`src/rtl/lcd_pkg.sv`:
```
// Shared encodings for the LCD sequencer: SPI byte types, init-ROM entry types and FSM states.
package lcd_pkg;

    localparam logic [1:0] CMD_BYTE  = 2'b00;
    localparam logic [1:0] DATA_BYTE = 2'b01;

    typedef enum logic [1:0] {
        T_CMD   = 2'b00,
        T_DATA  = 2'b01,
        T_DELAY = 2'b10,
        T_END   = 2'b11
    } rom_type_e;

    // The encoding doubles as the seq_state LED value.
    typedef enum logic [2:0] {
        S_RST_LOW   = 3'd0,
        S_RST_WAIT  = 3'd1,
        S_FETCH     = 3'd2,
        S_ISSUE     = 3'd3,
        S_GUARD     = 3'd4,
        S_WAIT_DONE = 3'd5,
        S_DELAY     = 3'd6,
        S_RUN       = 3'd7
    } seq_state_e;

    function automatic logic [9:0] rom_entry(input rom_type_e t, input logic [7:0] payload);
        return {t, payload};
    endfunction

endpackage

```
`src/rtl/lcd_init_rom.sv`:
```
// Panel power-up script as a combinational case-ROM of {type, payload} entries.
module lcd_init_rom
    import lcd_pkg::*;
#(
    parameter int unsigned INIT_LEN = 32,
    parameter int unsigned AW       = $clog2(INIT_LEN)
) (
    input  logic [AW-1:0] addr,
    output logic [9:0]    entry
);

    always_comb begin
        // NOTE: the default arm covers every unlisted address, so no latch is inferred.
        case (int'(addr))
            0:       entry = rom_entry(T_CMD,   8'h01); // SWRESET
            1:       entry = rom_entry(T_DELAY, 8'd2);
            2:       entry = rom_entry(T_CMD,   8'h11); // SLPOUT
            3:       entry = rom_entry(T_DELAY, 8'd0);
            4:       entry = rom_entry(T_CMD,   8'h3A); // COLMOD
            5:       entry = rom_entry(T_DATA,  8'h55); // 16 bpp
            6:       entry = rom_entry(T_CMD,   8'h36); // MADCTL
            7:       entry = rom_entry(T_DATA,  8'h00);
            8:       entry = rom_entry(T_CMD,   8'h29); // DISPON
            default: entry = rom_entry(T_END,   8'h00);
        endcase
    end

endmodule

```
`src/rtl/lcd_seq_ctrl.sv`:
```
// LCD power-up sequencer: panel reset, ROM script replay into spi_master, then
// gated pass-through of the spi_master channel to the drawing client.
module lcd_seq_ctrl
    import lcd_pkg::*;
#(
    parameter int unsigned RST_LOW_CYC    = 100000,
    parameter int unsigned RST_WAIT_CYC   = 12000000,
    parameter int unsigned DELAY_UNIT_CYC = 100000,
    parameter int unsigned INIT_LEN       = 32,
    parameter int unsigned CNT_W          = 24
) (
    input  logic       clk,
    input  logic       reset,
    input  logic       reinit,
    output logic       lcd_rst_n,
    output logic       init_done,
    output logic [2:0] seq_state,
    input  logic       draw_start,
    input  logic [7:0] draw_data,
    input  logic [1:0] draw_cmd,
    output logic       draw_ready,
    output logic       spi_start,
    output logic [7:0] spi_data,
    output logic [1:0] spi_cmd,
    input  logic       spi_ready
);

    localparam int unsigned AW = $clog2(INIT_LEN);
    localparam logic [AW-1:0] LAST_PTR = AW'(INIT_LEN - 1);

    seq_state_e       state;
    logic [AW-1:0]    ptr;
    logic [CNT_W-1:0] timer;
    logic [7:0]       dly_cnt;
    logic             reinit_pend;
    logic             lcd_rst_q;
    logic             init_done_q;
    logic             start_q;
    logic [7:0]       data_q;
    logic [1:0]       cmd_q;

    logic [9:0]       entry;
    rom_type_e        etype;
    logic [7:0]       payload;
    logic             at_last;
    logic             take_reinit;

    lcd_init_rom #(.INIT_LEN(INIT_LEN), .AW(AW)) u_rom (
        .addr  (ptr),
        .entry (entry)
    );

    assign etype       = rom_type_e'(entry[9:8]);
    assign payload     = entry[7:0];
    assign at_last     = (ptr == LAST_PTR);
    assign take_reinit = (reinit_pend || reinit) && spi_ready && !draw_start;

    // NOTE: reset is sampled on the clock edge only, so it never appears in the sensitivity list.
    always_ff @(posedge clk) begin
        if (!reset) begin
            state       <= S_RST_LOW;
            ptr         <= '0;
            timer       <= '0;
            dly_cnt     <= '0;
            reinit_pend <= 1'b0;
            lcd_rst_q   <= 1'b0;
            init_done_q <= 1'b0;
            start_q     <= 1'b0;
            data_q      <= '0;
            cmd_q       <= '0;
        end else begin
            // NOTE: non-blocking assignments throughout, so every read sees the pre-edge value.
            start_q <= 1'b0;
            case (state)
                S_RST_LOW: begin
                    lcd_rst_q <= 1'b0;
                    if (timer == CNT_W'(RST_LOW_CYC - 1)) begin
                        timer     <= '0;
                        lcd_rst_q <= 1'b1;
                        state     <= S_RST_WAIT;
                    end else begin
                        timer <= timer + 1'b1;
                    end
                end
                S_RST_WAIT: begin
                    if (timer == CNT_W'(RST_WAIT_CYC - 1)) begin
                        timer <= '0;
                        state <= S_FETCH;
                    end else begin
                        timer <= timer + 1'b1;
                    end
                end
                S_FETCH: begin
                    case (etype)
                        T_CMD, T_DATA: state <= S_ISSUE;
                        T_DELAY: begin
                            if (payload == 8'd0) begin
                                if (at_last) begin
                                    state       <= S_RUN;
                                    init_done_q <= 1'b1;
                                end else begin
                                    ptr   <= ptr + 1'b1;
                                    state <= S_FETCH;
                                end
                            end else begin
                                dly_cnt <= payload;
                                timer   <= '0;
                                state   <= S_DELAY;
                            end
                        end
                        default: begin
                            state       <= S_RUN;
                            init_done_q <= 1'b1;
                        end
                    endcase
                end
                S_ISSUE: begin
                    if (spi_ready) begin
                        start_q <= 1'b1;
                        data_q  <= payload;
                        cmd_q   <= entry[9:8];
                        state   <= S_GUARD;
                    end
                end
                // spi_ready only drops the cycle after spi_start, so it is still stale here.
                S_GUARD: state <= S_WAIT_DONE;
                S_WAIT_DONE: begin
                    if (spi_ready) begin
                        if (at_last) begin
                            state       <= S_RUN;
                            init_done_q <= 1'b1;
                        end else begin
                            ptr   <= ptr + 1'b1;
                            state <= S_FETCH;
                        end
                    end
                end
                S_DELAY: begin
                    if (timer == CNT_W'(DELAY_UNIT_CYC - 1)) begin
                        timer <= '0;
                        if (dly_cnt == 8'd1) begin
                            if (at_last) begin
                                state       <= S_RUN;
                                init_done_q <= 1'b1;
                            end else begin
                                ptr   <= ptr + 1'b1;
                                state <= S_FETCH;
                            end
                        end else begin
                            dly_cnt <= dly_cnt - 1'b1;
                        end
                    end else begin
                        timer <= timer + 1'b1;
                    end
                end
                default: begin // S_RUN
                    if (draw_start) begin
                        data_q <= draw_data;
                        cmd_q  <= draw_cmd;
                    end
                    if (take_reinit) begin
                        state       <= S_RST_LOW;
                        ptr         <= '0;
                        timer       <= '0;
                        reinit_pend <= 1'b0;
                        lcd_rst_q   <= 1'b0;
                        init_done_q <= 1'b0;
                    end else if (reinit) begin
                        reinit_pend <= 1'b1;
                    end
                end
            endcase
        end
    end

    // Client owns the channel only in RUN; elsewhere its strobes are dropped, not queued.
    assign spi_start  = (state == S_RUN) ? draw_start : start_q;
    assign spi_data   = (state == S_RUN) ? draw_data  : data_q;
    assign spi_cmd    = (state == S_RUN) ? draw_cmd   : cmd_q;
    assign draw_ready = (state == S_RUN) && spi_ready;
    assign lcd_rst_n  = lcd_rst_q;
    assign init_done  = init_done_q;
    assign seq_state  = state;

endmodule

```
`config.mk`:
```
export PLATFORM = asap7
export DESIGN_NAME = lcd_seq_ctrl
export DESIGN_NICKNAME = d
export VERILOG_FILES = /design/src/rtl/lcd_pkg.sv /design/src/rtl/lcd_init_rom.sv /design/src/rtl/lcd_seq_ctrl.sv
export SDC_FILE = /design/constraint.sdc
export NUM_CORES = 1
export LEC_CHECK = 0
export ABC_AREA = 0
export BUFFER_PORTS_ARGS = -buffer_cell BUFx4_ASAP7_75t_R
export CORE_MARGIN = 0.5
export CORE_UTILIZATION = 56
export CORNER = BC
export CTS_BUF_LIST = BUFx8_ASAP7_75t_R
export DETAILED_ROUTE_END_ITERATION = 8
export PLACE_DENSITY = 0.8
export RECOVER_POWER = 50
export SLEW_MARGIN = 15
export SYNTH_ARGS = -nofsm -noshare
export SYNTH_HDL_FRONTEND = slang
export SYNTH_HIERARCHICAL = 1
export SYNTH_MINIMUM_KEEP_SIZE = 0
export SYNTH_SLANG_ARGS = --single-unit
```
`constraint.sdc`:
```
# times in ps, capacitances in fF
create_clock -name clk -period 310 [get_ports clk]
set_clock_uncertainty 20 [all_clocks]
set_input_delay 62 -clock clk [delete_from_list [all_inputs] [get_ports clk]]
set_output_delay 62 -clock clk [all_outputs]
set_load 1 [all_outputs]
```
`asap7_excerpts/config.mk`:
```
# From asap7/config.mk (excerpt)
# A value set with ?= is a default, which the design's own settings replace.
export DONT_USE_CELLS          = *x1p*_ASAP7* *xp*_ASAP7*
export DONT_USE_CELLS          += SDF* ICG*
export IO_PLACER_H             ?= M4
export IO_PLACER_V             ?= M5
export PLACE_DENSITY ?= 0.60
export MIN_ROUTING_LAYER       ?= M2
export MIN_CLK_ROUTING_LAYER   ?= M4
export MAX_ROUTING_LAYER       ?= M7
```
`asap7_excerpts/tech.lef`:
```
# From asap7/lef/asap7_tech_1x_201209.lef (excerpt)
LAYER M2
  TYPE ROUTING ;
  DIRECTION HORIZONTAL ;
  WIDTH 0.018 ;
  PITCH 0.045 0.036 ;
END M2
LAYER M3
  TYPE ROUTING ;
  DIRECTION VERTICAL ;
  PITCH 0.036 ;
  WIDTH 0.018 ;
END M3
LAYER M4
  TYPE ROUTING ;
  DIRECTION HORIZONTAL ;
  PITCH 0.048 ;
  WIDTH 0.024 ;
END M4
LAYER M5
  TYPE ROUTING ;
  DIRECTION VERTICAL ;
  PITCH 0.048 ;
  WIDTH 0.024 ;
END M5
LAYER M6
  TYPE ROUTING ;
  DIRECTION HORIZONTAL ;
  PITCH 0.064 ;
  WIDTH 0.032 ;
END M6
LAYER M7
  TYPE ROUTING ;
  DIRECTION VERTICAL ;
  PITCH 0.064 ;
  WIDTH 0.032 ;
  TYPE ROUTING ;
  DIRECTION VERTICAL ;
END M7
# From asap7/lef/asap7sc7p5t_28_R_1x_220121a.lef (excerpt)
SITE asap7sc7p5t
  CLASS CORE ;
  SIZE 0.054 BY 0.270 ;
END asap7sc7p5t
```
`asap7_excerpts/setRC.tcl`:
```
# From asap7/setRC.tcl (excerpt)
# Resistance in kohm and capacitance in fF, per um of wire. Final timing uses extracted values instead.
set_layer_rc -layer M2 -resistance 4.62311E-02 -capacitance 1.84542E-01
set_layer_rc -layer M3 -resistance 3.63251E-02 -capacitance 1.53955E-01
set_layer_rc -layer M4 -resistance 2.03083E-02 -capacitance 1.89434E-01
set_layer_rc -layer M5 -resistance 1.93005E-02 -capacitance 1.71593E-01
set_layer_rc -layer M6 -resistance 1.18619E-02 -capacitance 1.76146E-01
set_layer_rc -layer M7 -resistance 1.25311E-02 -capacitance 1.47030E-01
set_wire_rc -signal -resistance 3.23151E-02 -capacitance 1.73323E-01
set_wire_rc -clock -resistance 5.13971E-02 -capacitance 1.44549E-01
```
`asap7_excerpts/cells.lib`:
```
/* Excerpt of the cell library that the flow read, with its values unchanged. It holds, for a
   selection of cell families, the type with the most instances after synthesis of the first run. It
   also covers part of the worst setup path after layout of the first run. Some of that path's arcs
   have their delay table, with only the index points near the path's slews and loads. Further
   tables are examples, with their first few index points only. Units and nominal conditions, the
   same in each file, are given once. Other cells, attributes and tables are omitted. */
/* asap7/lib/NLDM/asap7sc7p5t_INVBUF_RVT_FF_nldm_220122.lib.gz */
library (asap7sc7p5t_INVBUF_RVT_FF_nldm_211120) {
  delay_model : table_lookup;
  capacitive_load_unit (1,ff);
  leakage_power_unit : "1pW";
  time_unit : "1ps";
  voltage_unit : "1V";
  input_threshold_pct_fall : 50;
  input_threshold_pct_rise : 50;
  nom_temperature : 0;
  nom_voltage : 0.77;
  output_threshold_pct_fall : 50;
  output_threshold_pct_rise : 50;
  slew_lower_threshold_pct_fall : 10;
  slew_lower_threshold_pct_rise : 10;
  slew_upper_threshold_pct_fall : 90;
  slew_upper_threshold_pct_rise : 90;
  operating_conditions (PVT_0P77V_0C) {
    process : 1;
    temperature : 0;
    voltage : 0.77;
  }
  lu_table_template (delay_template_7x7_x1) {
    variable_1 : input_net_transition;
    variable_2 : total_output_net_capacitance;
  }
  cell (BUFx6f_ASAP7_75t_R) {
    area : 0.1458;
    pin (Y) {
      direction : output;
      function : "A";
      timing () {
        related_pin : "A";
        timing_sense : positive_unate;
        timing_type : combinational;
        cell_fall (delay_template_7x7_x1) {
          index_1 ("5, 10, 20");
          index_2 ("2.88, 5.76, 11.52");
          values ( \
            "11.6621, 13.293, 16.0337", \
            "13.3651, 14.9841, 17.745", \
            "16.4406, 18.0847, 20.795" \
          );
        }
      }
    }
    pin (A) {
      direction : input;
      capacitance : 1.33316;
    }
  }
  cell (INVx1_ASAP7_75t_R) {
    area : 0.04374;
    pin (Y) {
      direction : output;
      function : "!A";
      timing () {
        related_pin : "A";
        timing_sense : negative_unate;
        timing_type : combinational;
        cell_fall (delay_template_7x7_x1) {
          index_1 ("20, 40, 80");
          index_2 ("5.76, 11.52");
          values ( \
            "21.2492, 34.4354", \
            "27.2499, 40.9069", \
            "35.6269, 53.035" \
          );
        }
      }
    }
    pin (A) {
      direction : input;
      capacitance : 0.683716;
    }
  }
}
/* asap7/lib/NLDM/asap7sc7p5t_OA_RVT_FF_nldm_211120.lib.gz */
library (asap7sc7p5t_OA_RVT_FF_nldm_211120) {
  lu_table_template (delay_template_7x7_x1) {
    variable_1 : input_net_transition;
    variable_2 : total_output_net_capacitance;
  }
  cell (OA21x2_ASAP7_75t_R) {
    area : 0.10206;
    pin (Y) {
      direction : output;
      function : "(A1 * B) + (A2 * B)";
      timing () {
        related_pin : "A2";
        timing_sense : positive_unate;
        timing_type : combinational;
        cell_fall (delay_template_7x7_x1) {
          index_1 ("20, 40, 80");
          index_2 ("1.44, 2.88");
          values ( \
            "21.2878, 23.7336", \
            "25.9783, 28.526", \
            "32.7493, 35.4234" \
          );
        }
      }
    }
    pin (A1) {
      direction : input;
      capacitance : 0.618357;
    }
    pin (A2) {
      direction : input;
      capacitance : 0.64849;
    }
    pin (B) {
      direction : input;
      capacitance : 0.636321;
    }
  }
}
/* asap7/lib/NLDM/asap7sc7p5t_SIMPLE_RVT_FF_nldm_211120.lib.gz */
library (asap7sc7p5t_SIMPLE_RVT_FF_nldm_250407) {
  lu_table_template (delay_template_7x7) {
    variable_1 : input_net_transition;
    variable_2 : total_output_net_capacitance;
  }
  power_lut_template (power_template_7x7) {
    variable_1 : input_transition_time;
    variable_2 : total_output_net_capacitance;
  }
  cell (AND3x1_ASAP7_75t_R) {
    area : 0.08748;
    cell_leakage_power : 64.4823;
    leakage_power () {
      value : 64.4823;
    }
    pin (Y) {
      direction : output;
      function : "(A * B * C)";
    }
    pin (A) {
      direction : input;
      capacitance : 0.653322;
    }
    pin (B) {
      direction : input;
      capacitance : 0.612447;
    }
    pin (C) {
      direction : input;
      capacitance : 0.645417;
    }
  }
  cell (NAND2x1_ASAP7_75t_R) {
    area : 0.08748;
    cell_leakage_power : 73.0228;
    leakage_power () {
      value : 73.0228;
    }
    pin (Y) {
      direction : output;
      function : "(!A) + (!B)";
      timing () {
        related_pin : "A";
        timing_sense : negative_unate;
        timing_type : combinational;
        cell_rise (delay_template_7x7) {
          index_1 ("10, 20");
          index_2 ("1.44, 2.88");
          values ( \
            "11.4082, 15.3268", \
            "14.6909, 18.764" \
          );
        }
      }
      internal_power () {
        related_pin : "B";
        rise_power (power_template_7x7) {
          index_1 ("5, 10, 20");
          index_2 ("0.72, 1.44");
          values ( \
            "0.258992, 0.283162", \
            "0.236216, 0.257186", \
            "0.228164, 0.240709" \
          );
        }
      }
    }
    pin (A) {
      direction : input;
      capacitance : 1.07898;
    }
    pin (B) {
      direction : input;
      capacitance : 1.08055;
    }
  }
  cell (NOR2x1_ASAP7_75t_R) {
    area : 0.08748;
    pin (Y) {
      direction : output;
      function : "(!A * !B)";
      timing () {
        related_pin : "A";
        timing_sense : negative_unate;
        timing_type : combinational;
        cell_fall (delay_template_7x7) {
          index_1 ("5, 10");
          index_2 ("2.88, 5.76");
          values ( \
            "12.1944, 18.948", \
            "13.7406, 20.5226" \
          );
        }
      }
    }
    pin (A) {
      direction : input;
      capacitance : 1.08944;
    }
    pin (B) {
      direction : input;
      capacitance : 1.10419;
    }
  }
  cell (OR3x1_ASAP7_75t_R) {
    area : 0.08748;
    cell_leakage_power : 72.8067;
    leakage_power () {
      value : 72.8067;
    }
    pin (Y) {
      direction : output;
      function : "(A) + (B) + (C)";
    }
    pin (A) {
      direction : input;
      capacitance : 0.653695;
    }
    pin (B) {
      direction : input;
      capacitance : 0.613187;
    }
    pin (C) {
      direction : input;
      capacitance : 0.646268;
    }
  }
  cell (OR5x1_ASAP7_75t_R) {
    area : 0.11664;
    pin (Y) {
      direction : output;
      function : "(A) + (B) + (C) + (D) + (E)";
      timing () {
        related_pin : "E";
        timing_sense : positive_unate;
        timing_type : combinational;
        cell_fall (delay_template_7x7) {
          index_1 ("20, 40");
          index_2 ("1.44, 2.88");
          values ( \
            "36.968, 42.1233", \
            "39.3605, 44.5211" \
          );
        }
      }
    }
    pin (A) {
      direction : input;
      capacitance : 0.56734;
    }
    pin (B) {
      direction : input;
      capacitance : 0.522478;
    }
    pin (C) {
      direction : input;
      capacitance : 0.520474;
    }
    pin (D) {
      direction : input;
      capacitance : 0.52088;
    }
    pin (E) {
      direction : input;
      capacitance : 0.561649;
    }
  }
  cell (XOR2x2_ASAP7_75t_R) {
    area : 0.16038;
    pin (Y) {
      direction : output;
      function : "(A * !B) + (!A * B)";
      timing () {
        related_pin : "B";
        timing_sense : non_unate;
        timing_type : combinational;
        cell_rise (delay_template_7x7) {
          index_1 ("5, 10, 20, 40");
          index_2 ("1.44, 2.88, 5.76");
          values ( \
            "23.7563, 26.3745, 30.8549", \
            "25.3921, 28.0178, 32.4869", \
            "28.3523, 30.9757, 35.4471", \
            "32.7811, 35.3928, 39.8584" \
          );
        }
      }
    }
    pin (A) {
      direction : input;
      capacitance : 0.995826;
    }
    pin (B) {
      direction : input;
      capacitance : 1.08174;
    }
  }
}
/* asap7/lib/NLDM/asap7sc7p5t_SEQ_RVT_FF_nldm_220123.lib */
library (asap7sc7p5t_SEQ_RVT_FF_nldm_220123) {
  power_lut_template (passive_power_template_7x1) {
    variable_1 : input_transition_time;
  }
  cell (DFFHQNx1_ASAP7_75t_R) {
    area : 0.2916;
    leakage_power () {
      value : 150.698;
    }
    pin (QN) {
      direction : output;
      function : "IQN";
    }
    pin (CLK) {
      direction : input;
      capacitance : 0.52201;
      internal_power () {
        when : "(!D * !QN)";
        fall_power (passive_power_template_7x1) {
          index_1 ("5, 10, 20");
          values ( \
            "0.729938, 0.724046, 0.718802" \
          );
        }
      }
    }
    pin (D) {
      direction : input;
      capacitance : 0.62135;
    }
    ff (IQN,IQNN) {
      clocked_on : "CLK";
      next_state : "!D";
    }
  }
}
```
Word-level counts from Yosys, hierarchy flattened

Memories as Yosys holds them, arrays and structs flattened. A register that Yosys moved wholly into a read port is not among the register bits.
Cells that the tools add are included.

Memory bits (read-only): 144
Register bits: 54
Word-level logic and storage cells: 130
Bits of input ports: 15
Output and inout port bits: 17
Memories: 1

Memories:

| memory           | depth | bits a word | read ports | clocked after Yosys merged registers in | write ports | line               | text |
|---|---|---|---|---|---|---|---|
| (name not given) | 16    | 9           | 1          | 1                                       | 0           | lcd_init_rom.sv:14 | `case (int'(addr))` |

Reductions and logical operators: 31
Bitwise logic cells: 5
Mux-type cells: 55
Equal/unequal tests: 25
$add $sub $neg: 3

Operators by type and width:

| operator                                         | number |
|---|---|
| two-way mux 24 bit                               | 5 |
| case mux 24 bit (4 select lines)                 | 1 |
| two-way mux 8 bit                                | 7 |
| two-way mux 5 bit                                | 7 |
| case mux 8 bit (2 select lines)                  | 2 |
| two-way mux 3 bit                                | 9 |
| adder 24 x 1 -> 24 bit, second input constant    | 1 |
| == test 24 x 17 -> 1 bit, second input constant  | 1 |
| == test 24 bit, second input constant            | 1 |
| case mux 3 bit (7 select lines)                  | 1 |
| AND reduction 7 bit                              | 3 |
| != test 2 bit, second input constant             | 10 |
| case mux 5 bit (4 select lines)                  | 1 |
| == test 3 bit, second input constant             | 4 |
| OR reduction 6 bit                               | 2 |
| two-way mux 1 bit                                | 11 |
| two-way mux 10 bit                               | 1 |
| == test 8 x 1 -> 1 bit, second input constant    | 1 |
| logical NOT 8 bit                                | 1 |
| two-way mux 4 bit                                | 2 |
| nonzero test 2 bit                               | 4 |
| nonzero test 4 bit                               | 2 |
| nonzero test 8 bit                               | 1 |
| subtractor 8 x 1 -> 8 bit, second input constant | 1 |
| other kinds (27)                                 | 40 |

Depth between registers and ports, before layout

Gate-level depths: netlist of the first run.

Depth after elaboration: 7
Depth in mapped cells: 12
Mapped depth without buffers: 10

By module

The synthesis of the first run kept the hierarchy.

Modules (own cells, without submodules):

| module       | instances | area an instance (sq um) | cells an instance | sequential area each (sq um) |
|---|---|---|---|---|
| lcd_seq_ctrl | 1         | 50.593                   | 415               | 15.746 |
| lcd_init_rom | 1         | 3.003                    | 34                | 0.000 |

Worst setup path before layout of the first run

No wires, ideal clock.

Kind: reg-to-reg
From: register ptr[0] (netlist name)
To: register timer[9]
Data required time: 275.0 ps
Data arrival time: 284.4 ps
Stages on the path, launching flop included: 12
Clock period less this slack: 319.5 ps
Setup time: 15.0 ps
Setup slack: -9.5 ps
Buffers on the path: 1
Cells stage by stage: DFFHQNx1 > INVx1 > INVx1 > OR5x1 > NAND2x1 > OR4x1 > NOR2x1 > OA21x2 > BUFx2 > OR4x1 > XNOR2x2 > AND2x2

RTL lines:

| element              | line                | text |
|---|---|---|
| to (signal assigned) | lcd_seq_ctrl.sv:82  | `timer <= timer + 1'b1;` |
| to (signal assigned) | lcd_seq_ctrl.sv:90  | `timer <= timer + 1'b1;` |
| to (signal assigned) | lcd_seq_ctrl.sv:153 | `timer <= timer + 1'b1;` |
| to (decl)            | lcd_seq_ctrl.sv:33  | `logic [CNT_W-1:0] timer;` |

The excerpt's cells in the synthesized netlist of the first run

Instances and area:

| cell type        | number | total area (sq um) |
|---|---|---|
| DFFHQNx1         | 54     | 15.746 |
| NAND2x1          | 46     | 4.024 |
| AND3x1           | 42     | 3.674 |
| OR3x1            | 30     | 2.624 |
| INVx1            | 27     | 1.181 |
| OA21x2           | 23     | 2.347 |
| NOR2x1           | 15     | 1.312 |
| OR5x1            | 9      | 1.050 |
| BUFx6f           | 6      | 0.875 |
| XOR2x2           | 4      | 0.642 |
| other types (32) | 193    | 20.120 |
| total            | 449    | 53.596 |

Slew, load and delay along the final worst setup path of the first run

Loads are pin plus wire capacitance. Wire resistance can move a delay away from a plain table lookup.

Kind: reg-to-reg
Launch clock arrival: 37.8 ps

Arcs:

| cell type | arc     | edge in and out | wire delay to the input (ps) | slew at the input (ps) | load (fF) | cell delay (ps) |
|---|---|---|---|---|---|---|
| DFFHQNx1  | CLK->QN | rise->rise      | 0.0                          | 15.2                   | 2.07      | 42.3 |
| INVx1     | A->Y    | rise->fall      | 0.1                          | 21.3                   | 5.79      | 21.3 |
| OR5x1     | E->Y    | fall->fall      | 0.7                          | 33.2                   | 2.02      | 40.5 |
| NAND2x1   | A->Y    | fall->rise      | 0.2                          | 18.9                   | 1.57      | 14.7 |
| OR4x1     | C->Y    | rise->rise      | 0.2                          | 16.5                   | 1.20      | 15.4 |
| NOR2x1    | A->Y    | rise->fall      | 0.1                          | 9.9                    | 4.31      | 16.6 |
| OA21x2    | A2->Y   | fall->fall      | 1.0                          | 27.0                   | 2.81      | 25.2 |
| BUFx6f    | A->Y    | fall->fall      | 0.2                          | 12.0                   | 10.81     | 16.3 |
| OR5x1     | C->Y    | fall->fall      | 3.6                          | 18.0                   | 1.97      | 37.1 |
| XOR2x2    | B->Y    | fall->rise      | 0.2                          | 18.9                   | 0.78      | 26.8 |
| AND2x2    | B->Y    | rise->rise      | 0.1                          | 7.3                    | 0.67      | 13.9 |

Data arrival time: 314.5 ps
Data required time: 321.2 ps
Setup slack: 6.8 ps

==> metrics, run 1 <==
status finished, final reports clean; LEAKAGE 41.12 nW; Post-Syn Area 53.60 sq um; synth top area cells DFFHQNx1 (29%), NAND2x1 (7.5%), AND3x1 (6.9%), AND2x2 (4.9%), OR3x1 (4.9%); sw frac 0.3100; Fmax 3298 MHz; sequential share of the synthesized area 0.2938; Combinational Power Share 0.248; largest net degree at the start of global routing 41; Worst EP required 321 ps; core area 94.48 sq um; row cnt 36; ANT nets after route 0; switching power 0.1947 mW; fin crit period 303.2 ps; setup ws final 6.755 ps; Setup crit start kind flop; FFs w/ async S/R, synth 0; vias in the first global route 3,755; Final Hold Slack 23.08 ps; Residual DRC 0; R2R Setup Slk 7 ps; Ports 32; Crit. End Element flop; drt pass-1 iters 4; Post-Route WL 1050 microns; area delta synth->final 10.66%; IO Port Bufs 31; Yosys top cell by area DFFHQNx1; GRT Total Usage 0.1123; pwr/cell area 10,590 nW/um^2; clock buffer depth 2; clock slew at reported path FFs 16 ps; Max Cap Viol 0; GP Congestion 0.5610; hold depth 2; synth cell count leaders DFFHQNx1 (54), NAND2x1 (46), AND3x1 (42), AND2x2 (30), OR3x1 (30); max-slew violations 0; Int Pwr 0.4333 mW; initial drt markers 108; total gr overflow 0; htree depth 2; period utilization 0.9782; Ant. Diodes 0; CTS buffer count 5; Slew headroom 0.6608; post-synth cell types 42; Chip Width 10.78 microns; CTS tree done; Initial Util 0.5673; Sequential Power Share 0.474; dpl cells 541; Synth Instances 449; CTS root buf BUFx8; post-route insts no fill 553; die area 116.3 sq um; #FFs+latches synth 54; detailed placer's ending HPWL 764.6 microns; share of layout cells above drive strength 1 0.3514; Worst-Margin Slew 108.5 ps; vias per cell 7.646; Final nets 495; Post-Place Worst Slack -5.608 ps; Fillers 490; die height 10.78 microns; FF-to-FF path depth 10; # setup viols final 0; count of final hold-check violations 0; VDD IR max 0.003282 V; clock sinks 54; Via Count 4,228; crit path kind flop to flop; Clock Latency Late Sink 39 ps; most common cell in the synthesized netlist DFFHQNx1; Power, Total 0.6280 mW; CP max FO 14; Net Count, Synth 464; CP arrival 314 ps; Yosys warnings 33; clock power share 0.278; first-pass GRT wire length 1683 microns; RSZ-0062 raised after global routing false; Yosys top cell area share 0.2938; predominant post-synthesis flop cell DFFHQNx1; Mapped Avg Cell Area 0.1194 sq um; Min-Delay Path Class input pin to flop; wire length per cell 1.899 microns
-- state kept, by name (all words and copies together) (netlist names) --
signal       flops
timer           24
data_q           8
dly_cnt          8
ptr              5
seq_state        3
cmd_q            2
init_done        1
lcd_rst_n        1
reinit_pend      1
start_q          1
-- final cells by class --
type	instances	area (sq um)	share of cell area
sequential	54	15.75	0.2655
timing repair buffer	51	4.986	0.08407
clock buffer	5	0.8748	0.01475
tap	72	2.100	0.03540
multi-input combinational	336	33.87	0.5710
inverter	31	1.443	0.02434
tie	1	0.04374	0.0007375
clock inverter	3	0.2479	0.004179
-- timing repair --
| action | in CTS | in global routing |
|---|---|---|
| cloned | 1 | 0 |
| resized for setup | 0 | 2 |
| setup endpoints to repair | 1 | 4 |
| pin swaps | 1 | 0 |
| setup buffers | 0 | 3 |
| hold buffers | 0 | 0 |
-- power groups by stage --
| stage | clock network (mW) | registers (mW) | logic (mW) |
|---|---|---|---|
| after CTS | 0.176 | 0.298 | 0.155 |
| after detailed placement | 0 | 0.307 | 0.152 |
| after floorplan | 0 | 0.304 | 0.135 |
| final | 0.175 | 0.298 | 0.156 |
| after global routing | 0.182 | 0.298 | 0.161 |
| after global placement | 0 | 0.307 | 0.150 |
-- worst max-delay path, cell delays in order, from the launching register on --
cell and delay (ps):
DFFHQNx1 42, INVx1 21, OR5x1 41, NAND2x1 15, OR4x1 15, NOR2x1 17, OA21x2 25, BUFx6f 16
OR5x1 37, XOR2x2 27, AND2x2 14
-- cell usage in the layout (no fill, tap or decap), types with 3 or more instances in the layout --
| cell type | synthesis | layout |
|---|---|---|
| OR5x1 | 9 | 9 |
| XOR2x2 | 4 | 4 |
| AO21x1 | 23 | 23 |
| OR3x1 | 30 | 31 |
| OR2x2 | 13 | 13 |
| NAND2x1 | 46 | 46 |
| OAI21x1 | 13 | 13 |
| XNOR2x2 | 4 | 4 |
| INVx2 | 3 | 4 |
| OA21x2 | 23 | 24 |
| AOI21x1 | 5 | 5 |
| AO32x1 | 13 | 13 |
| AND2x2 | 30 | 30 |
| DFFHQNx1 | 54 | 54 |
| INVx1 | 27 | 26 |
| AND4x1 | 8 | 8 |
| OR4x1 | 12 | 12 |
| NOR2x1 | 15 | 15 |
| BUFx4 | 0 | 31 |
| OA211x2 | 19 | 19 |
| AND5x1 | 3 | 3 |
| BUFx8 | 0 | 5 |
| BUFx2 | 18 | 3 |
| AND3x1 | 42 | 42 |
| BUFx3 | 3 | 15 |
-- layer usage --
layer	global-route usage	vias to the layer above	wire length (microns)
M7	0	-	0
M5	0.01848	0	11
M2	0.2650	2254	393
M1	-	1683	-
M6	0	0	0
M3	0.2381	273	533
M4	0.02036	18	112
-- worst paths after layout --
check / endpoint / start
max: timer[12]$_SDFFE_PN0P_ / ptr[1]$_SDFFE_PN0P_
min: start_q$_SDFF_PN0_ / spi_ready
min reg2reg: timer[7]$_SDFFE_PN0P_ / timer[7]$_SDFFE_PN0P_
max reg2reg: timer[12]$_SDFFE_PN0P_ / ptr[1]$_SDFFE_PN0P_
-- through the flow --
stage,utilization,instance area (sq um),setup TNS [ps]
6_report,0.6278,59.31,0
2_1_floorplan,-,53.61,0
5_1_grt,0.6278,59.31,0
3_3_place_gp,0.6123,57.85,-1.616
3_5_place_dp,0.6123,57.85,-17.16
4_1_cts,0.6253,59.08,0
-- kinds of logic after synthesis --
kind of cell,Yosys count,synth area share
AND/OR/NAND/NOR,219,0.3792
XOR/XNOR,8,0.02394
other,1,0.0008161
AO/OA/AOI/OAI,108,0.2277
flip-flops,54,0.2938
buffers and inverters,59,0.07454
Note: power is estimated with default switching activity, not from simulation.
==> run 2: changes to the inputs <==
- SETUP_SLACK_MARGIN: default -> 10.0
==> metrics, run 2 (same netlist as run 1, synthesis figures left out) <==
fin crit period 298.5 ps (-4.740 ps); Combinational Power Share 0.257 (+0.009); Fmax 3350 MHz (+1.6%); Worst EP required 228 ps (-93 ps); Post-Route WL 1061 microns (+1.0%); Via Count 4,210 (-0.43%); Setup crit start kind flop; max incr delay on CP 51 ps (+9 ps); clock slew at reported path FFs 16 ps (about the same); drt pass-1 iters 4 (unchanged); CTS tree done; htree depth 2 (unchanged); ANT nets after route 0 (unchanged); core area 94.48 sq um (unchanged); Ant. Diodes 0 (unchanged); final core occ 0.6285 (+0.0007710); share of layout cells above drive strength 1 0.3561 (+0.004756); CTS root buf BUFx8; commonest non-fill, non-tap cells in the layout DFFHQNx1 (54), NAND2x1 (46), AND3x1 (42), OR3x1 (31), BUFx4 (31); row cnt 36 (unchanged); placed cell areas 57.96 sq um (+0.18%); # setup viols final 0 (unchanged); Critical Path Slowest Stage Cell DFFHQNx1; hold buffers post-CTS 0 (unchanged); clock sinks 54 (unchanged); Worst-Margin Slew 102.4 ps (-6.167 ps); die area 116.3 sq um (unchanged); CTS buffer count 5 (unchanged); area delta synth->final 10.80%; first-pass GRT wire length 1713 microns (+1.8%); Crit. End Element output port; clock buffer depth 2 (unchanged); Power, Total 0.6255 mW (-0.40%); dpl cells 542 (+0.18%); Max Cap Viol 0 (unchanged); final instance area 59.38 sq um (+0.12%); Sequential Power Share 0.475 (about the same); Min-Delay Path Class input pin to flop; clock power share 0.268 (-0.010); pwr/cell area 10,530 nW/um^2 (-0.52%); CP max FO 23 (+9); sum of negative setup slack 0 ps (unchanged); sw frac 0.3047 (-0.005302); vias per cell 7.586 (-0.78%); worst-path cell chain BUFx3 > OR3x1 > BUFx4f > NAND2x1 > OA21x2 > BUFx4; vias in the first global route 3,913 (+4.2%); GRT Total Usage 0.1131 (+0.0008004); Final Hold Slack 23.40 ps (+0.3235 ps); die height 10.78 microns (unchanged); max-slew violations 0 (unchanged); max reg flops 24 (unchanged); Ports 32 (unchanged); Residual DRC 0 (unchanged); crit path kind flop to output port; period utilization 0.9629 (-0.01529); largest net degree at the start of global routing 40 (-2.4%); RSZ-0062 raised after global routing false; CP arrival 217 ps (-98 ps); switching power 0.1906 mW (-2.1%); Final nets 497 (+0.40%); Chip Width 10.78 microns (unchanged); post-route insts no fill 555 (+0.36%); detailed placer's ending HPWL 778.7 microns (+1.8%); LEAKAGE 41.30 nW (+0.44%); Slew headroom 0.6801 (+0.01927); VDD IR max 0.003386 V (+3.2%); Int Pwr 0.4349 mW (+0.36%); status finished, final reports clean; Biggest register timer; Post-Place Worst Slack 7.438 ps (+13.05 ps); total gr overflow 0 (unchanged); Clock Latency Late Sink 38 ps (about the same); count of final hold-check violations 0 (unchanged); Initial Util 0.5673 (unchanged); GP Congestion 0.5777 (+3.0%); most common cell after layout, fill and taps aside DFFHQNx1; biggest regs timer: 24 flops, data_q: 8 flops, dly_cnt: 8 flops; initial drt markers 118 (+9.3%); wire length per cell 1.912 microns (+0.68%); setup ws final 11.50 ps (+4.740 ps); IO Port Bufs 31 (unchanged)
==> run 2: cell types whose count changed in the layout (fill, tap and decap cells not counted) <==
cell and change:
BUFx2 +1, INVx2 +3, INVx1 -1, INVx3 +1
BUFx6f -1, BUFx4f +1, INVx4 -2
==> run 2: worst paths after layout <==
| check | end | startpoint | slack, ps | cells after the start |
|---|---|---|---|---|
| worst max register to register | ptr[4]$_SDFFE_PN0P_ | seq_state[0]$_SDFFE_PN0P_ | 17 | 5 |
| worst min-delay path | start_q$_SDFF_PN0_ | spi_ready | 23 | 2 |
| worst max-delay path | spi_cmd[0] | seq_state[1]$_SDFFE_PN0P_ | 11 | 6 |
| worst min register to register | timer[7]$_SDFFE_PN0P_ | timer[7]$_SDFFE_PN0P_ | 27 | 2 |
==> run 2: layout make-up <==
cell class              count  area [sq um]
repair inverters            1       0.04374
multi-input cells         336         33.87
flip-flops and latches     54         15.75
clock inverters             3        0.1895
tie cells                   1       0.04374
fillers                   536         35.09
clock buffers               5        0.8748
repair buffers             52         5.030
inverters                  31         1.487
well taps                  72         2.100
==> run 2: worst max-delay path, delay by kind of cell, from the launching register on <==
| family | cells | cell delay [ps] |
|---|---|---|
| buf+inv | 3 | 66 |
| simple gates | 2 | 36 |
| flops | 1 | 51 |
| compound gates | 1 | 16 |
==> run 2: power groups by stage <==
stage | clock, mW | combinational, mW | sequential [mW]
floorplan | 0 | 0.137 | 0.304
global placement | 0 | 0.153 | 0.307
detailed placement | 0 | 0.154 | 0.307
CTS | 0.168 | 0.155 | 0.298
global route | 0.175 | 0.167 | 0.298
finish | 0.168 | 0.161 | 0.297
==> run 2: layer usage <==
layer  global-route usage  wire [microns]
M5                0.01552               9
M6                      0               0
M4                0.01821              83
M2                 0.2581             401
M3                 0.2510             567
M7                      0               0
==> run 2: timing repair <==
| action | in CTS | in global routing |
|---|---|---|
| cloned | 0 | 2 |
| endpoints found under the hold margin | 0 | 0 |
| setup endpoints to repair | 11 | 35 |
| setup buffers | 0 | 3 |
| pin swaps | 0 | 2 |
| resized for setup | 1 | 5 |
==> run 3: changes to the inputs <==
- CORE_UTILIZATION: 56 -> 62
- PLACE_DENSITY: 0.8 -> 0.84
- clock period: 310 -> 290 ps (I/O delays scaled with it)
==> metrics, run 3 (same netlist as run 1, synthesis figures left out) <==
clock sinks 54 (unchanged); htree depth 2 (unchanged); vias per cell 7.490 (-1.3%); share of layout cells above drive strength 1 0.3957 (+0.03956); Worst EP required 306 ps (+78 ps); crit path buf inv count 3 (unchanged); Final nets 523 (+5.2%); drt pass-1 iters 3 (-1); detailed placer's ending HPWL 757.2 microns (-2.8%); Setup crit start kind flop; CTS buffer count 5 (unchanged); LEAKAGE 45.63 nW (+10%); sw frac 0.2960 (-0.008728); Crit. End Element flop; # setup viols final 0 (unchanged); setup ws final 6.174 ps (-5.322 ps); Critical Path Slowest Stage Cell DFFHQNx1; Biggest register timer; Slew headroom 0.7953 (+0.1152); CTS tree done; Ant. Diodes 0 (unchanged); worst-path cell chain INVx2 > XNOR2x2 > OR3x1 > INVx2 > OR4x1 > NOR2x1 > OA21x2 > BUFx6f > OR4x2 > OR3x1 > AND3x1; biggest regs timer: 24 flops, data_q: 8 flops, dly_cnt: 8 flops; die height 10.30 microns (-4.5%); CP delay by family, top simple AND/OR/NAND/NOR gates; CTS root buf BUFx8; Max Cap Viol 0 (unchanged); commonest non-fill, non-tap cells in the layout DFFHQNx1 (54), NAND2x1 (46), AND3x1 (42), BUFx3 (39), BUFx4 (31); Int Pwr 0.4746 mW (+9.1%); vias in the first global route 3,913 (unchanged); Via Count 4,314 (+2.5%); core area 84.77 sq um (-10%); die area 106.0 sq um (-8.8%); area delta synth->final 15.67%; Post-Place Worst Slack 3.831 ps (-3.607 ps); pwr/cell area 10,880 nW/um^2 (+3.3%); fin crit period 283.8 ps; wire length per cell 1.778 microns (-7.0%); CP arrival 299 ps (+83 ps); GRT Total Usage 0.1167 (+0.003522); crit path kind flop to flop; period utilization 0.9787; VDD IR max 0.004108 V (+21%); switching power 0.1996 mW (+4.7%); count of final hold-check violations 0 (unchanged); Worst-Margin Slew 65.52 ps (-36.85 ps); M3 WL 507 microns (-11%); Fillers 463 (-14%); total gr overflow 0 (unchanged); Fmax 3523 MHz; max-slew violations 0 (unchanged); Post-Route WL 1024 microns (-3.5%); initial drt markers 112 (-5.1%); RSZ-0062 raised after global routing true; Ports 32 (unchanged); clock slew at reported path FFs 15 ps (about the same); status finished, final reports clean; routed wl M4 108 microns (+30%); IO Port Bufs 31 (unchanged); Initial Util 0.6323 (+0.06498); final instance area 61.99 sq um (+4.4%); most common cell after layout, fill and taps aside DFFHQNx1; max incr delay on CP 41 ps (-10 ps); Min-Delay Path Class input pin to flop; Final Hold Slack 20.14 ps (-3.267 ps); clock buffer depth 2 (unchanged); post-route insts no fill 576 (+3.8%); Combinational Power Share 0.273 (+0.016); Residual DRC 0 (unchanged); wl on M2 397 microns (-1.0%); clock power share 0.257 (-0.011); dpl cells 562 (+3.7%); Clock Latency Late Sink 39 ps (about the same); max reg flops 24 (unchanged); largest net degree at the start of global routing 40 (unchanged); Power, Total 0.6743 mW (+7.8%); first-pass GRT wire length 1694 microns (-1.1%); hold buffers post-CTS 0 (unchanged); row cnt 34 (-5.6%); Chip Width 10.30 microns (-4.5%); Sequential Power Share 0.471 (-0.004); CP max FO 8 (-65%); placed cell areas 60.07 sq um (+3.6%); R2R Setup Slk 6 ps (-11 ps); GP Congestion 0.5454 (-5.6%); ANT nets after route 0 (unchanged)
==> run 3: layer usage <==
metal  share of wire  global-route usage  vias to the layer above
M1                 -                   -                     1736
M2              0.39              0.2904                     2289
M3              0.50              0.2276                      273
M4              0.11             0.03148                       16
M5             0.011             0.01868                        0
M6                 0                   0                        0
M7                 0                   0                        -
==> run 3: metrics by stage <==
step	setup TNS [ps]	util
global placement	0	0.7086
finish	0	0.7313
floorplan	-150.3	-
detailed placement	0	0.7086
CTS	0	0.7236
global route	0	0.7313
==> run 3: cell type report <==
| type | instances | area (sq um) | share of cell area |
|---|---|---|---|
| Clock buffer | 5 | 0.8748 | 0.01411 |
| Clock inverter | 2 | 0.1312 | 0.002117 |
| Inverter | 31 | 1.487 | 0.02399 |
| Multi-Input combinational cell | 335 | 33.94 | 0.5475 |
| Sequential cell | 54 | 15.75 | 0.2540 |
| Tap cell | 68 | 1.983 | 0.03198 |
| Tie cell | 1 | 0.04374 | 0.0007055 |
| Timing Repair Buffer | 80 | 7.786 | 0.1256 |
==> run 3: path summary, 6_finish.rpt <==
kind / startpoint / to / cells after the start
setup / recovery: ptr[2]$_SDFFE_PN0P_ / timer[19]$_SDFFE_PN0P_ / 11
hold reg to reg: timer[7]$_SDFFE_PN0P_ / timer[7]$_SDFFE_PN0P_ / 2
setup reg to reg: ptr[2]$_SDFFE_PN0P_ / timer[19]$_SDFFE_PN0P_ / 11
hold / removal: spi_ready / start_q$_SDFF_PN0_ / 2
==> run 3: what timing repair did <==
item	4_1_cts	5_1_grt
gates resized for setup	5	10
setup buffers	2	4
setup endpoints to repair	19	38
pin swaps	0	10
cloned	0	1
==> run 3: power groups by stage <==
stage | Clock (mW) | Combinational [mW] | Sequential (mW)
6_report | 0.173 | 0.184 | 0.317
4_1_cts | 0.174 | 0.177 | 0.318
3_3_place_gp | 0 | 0.175 | 0.328
3_5_place_dp | 0 | 0.177 | 0.328
2_1_floorplan | 0 | 0.152 | 0.325
5_1_grt | 0.180 | 0.191 | 0.318
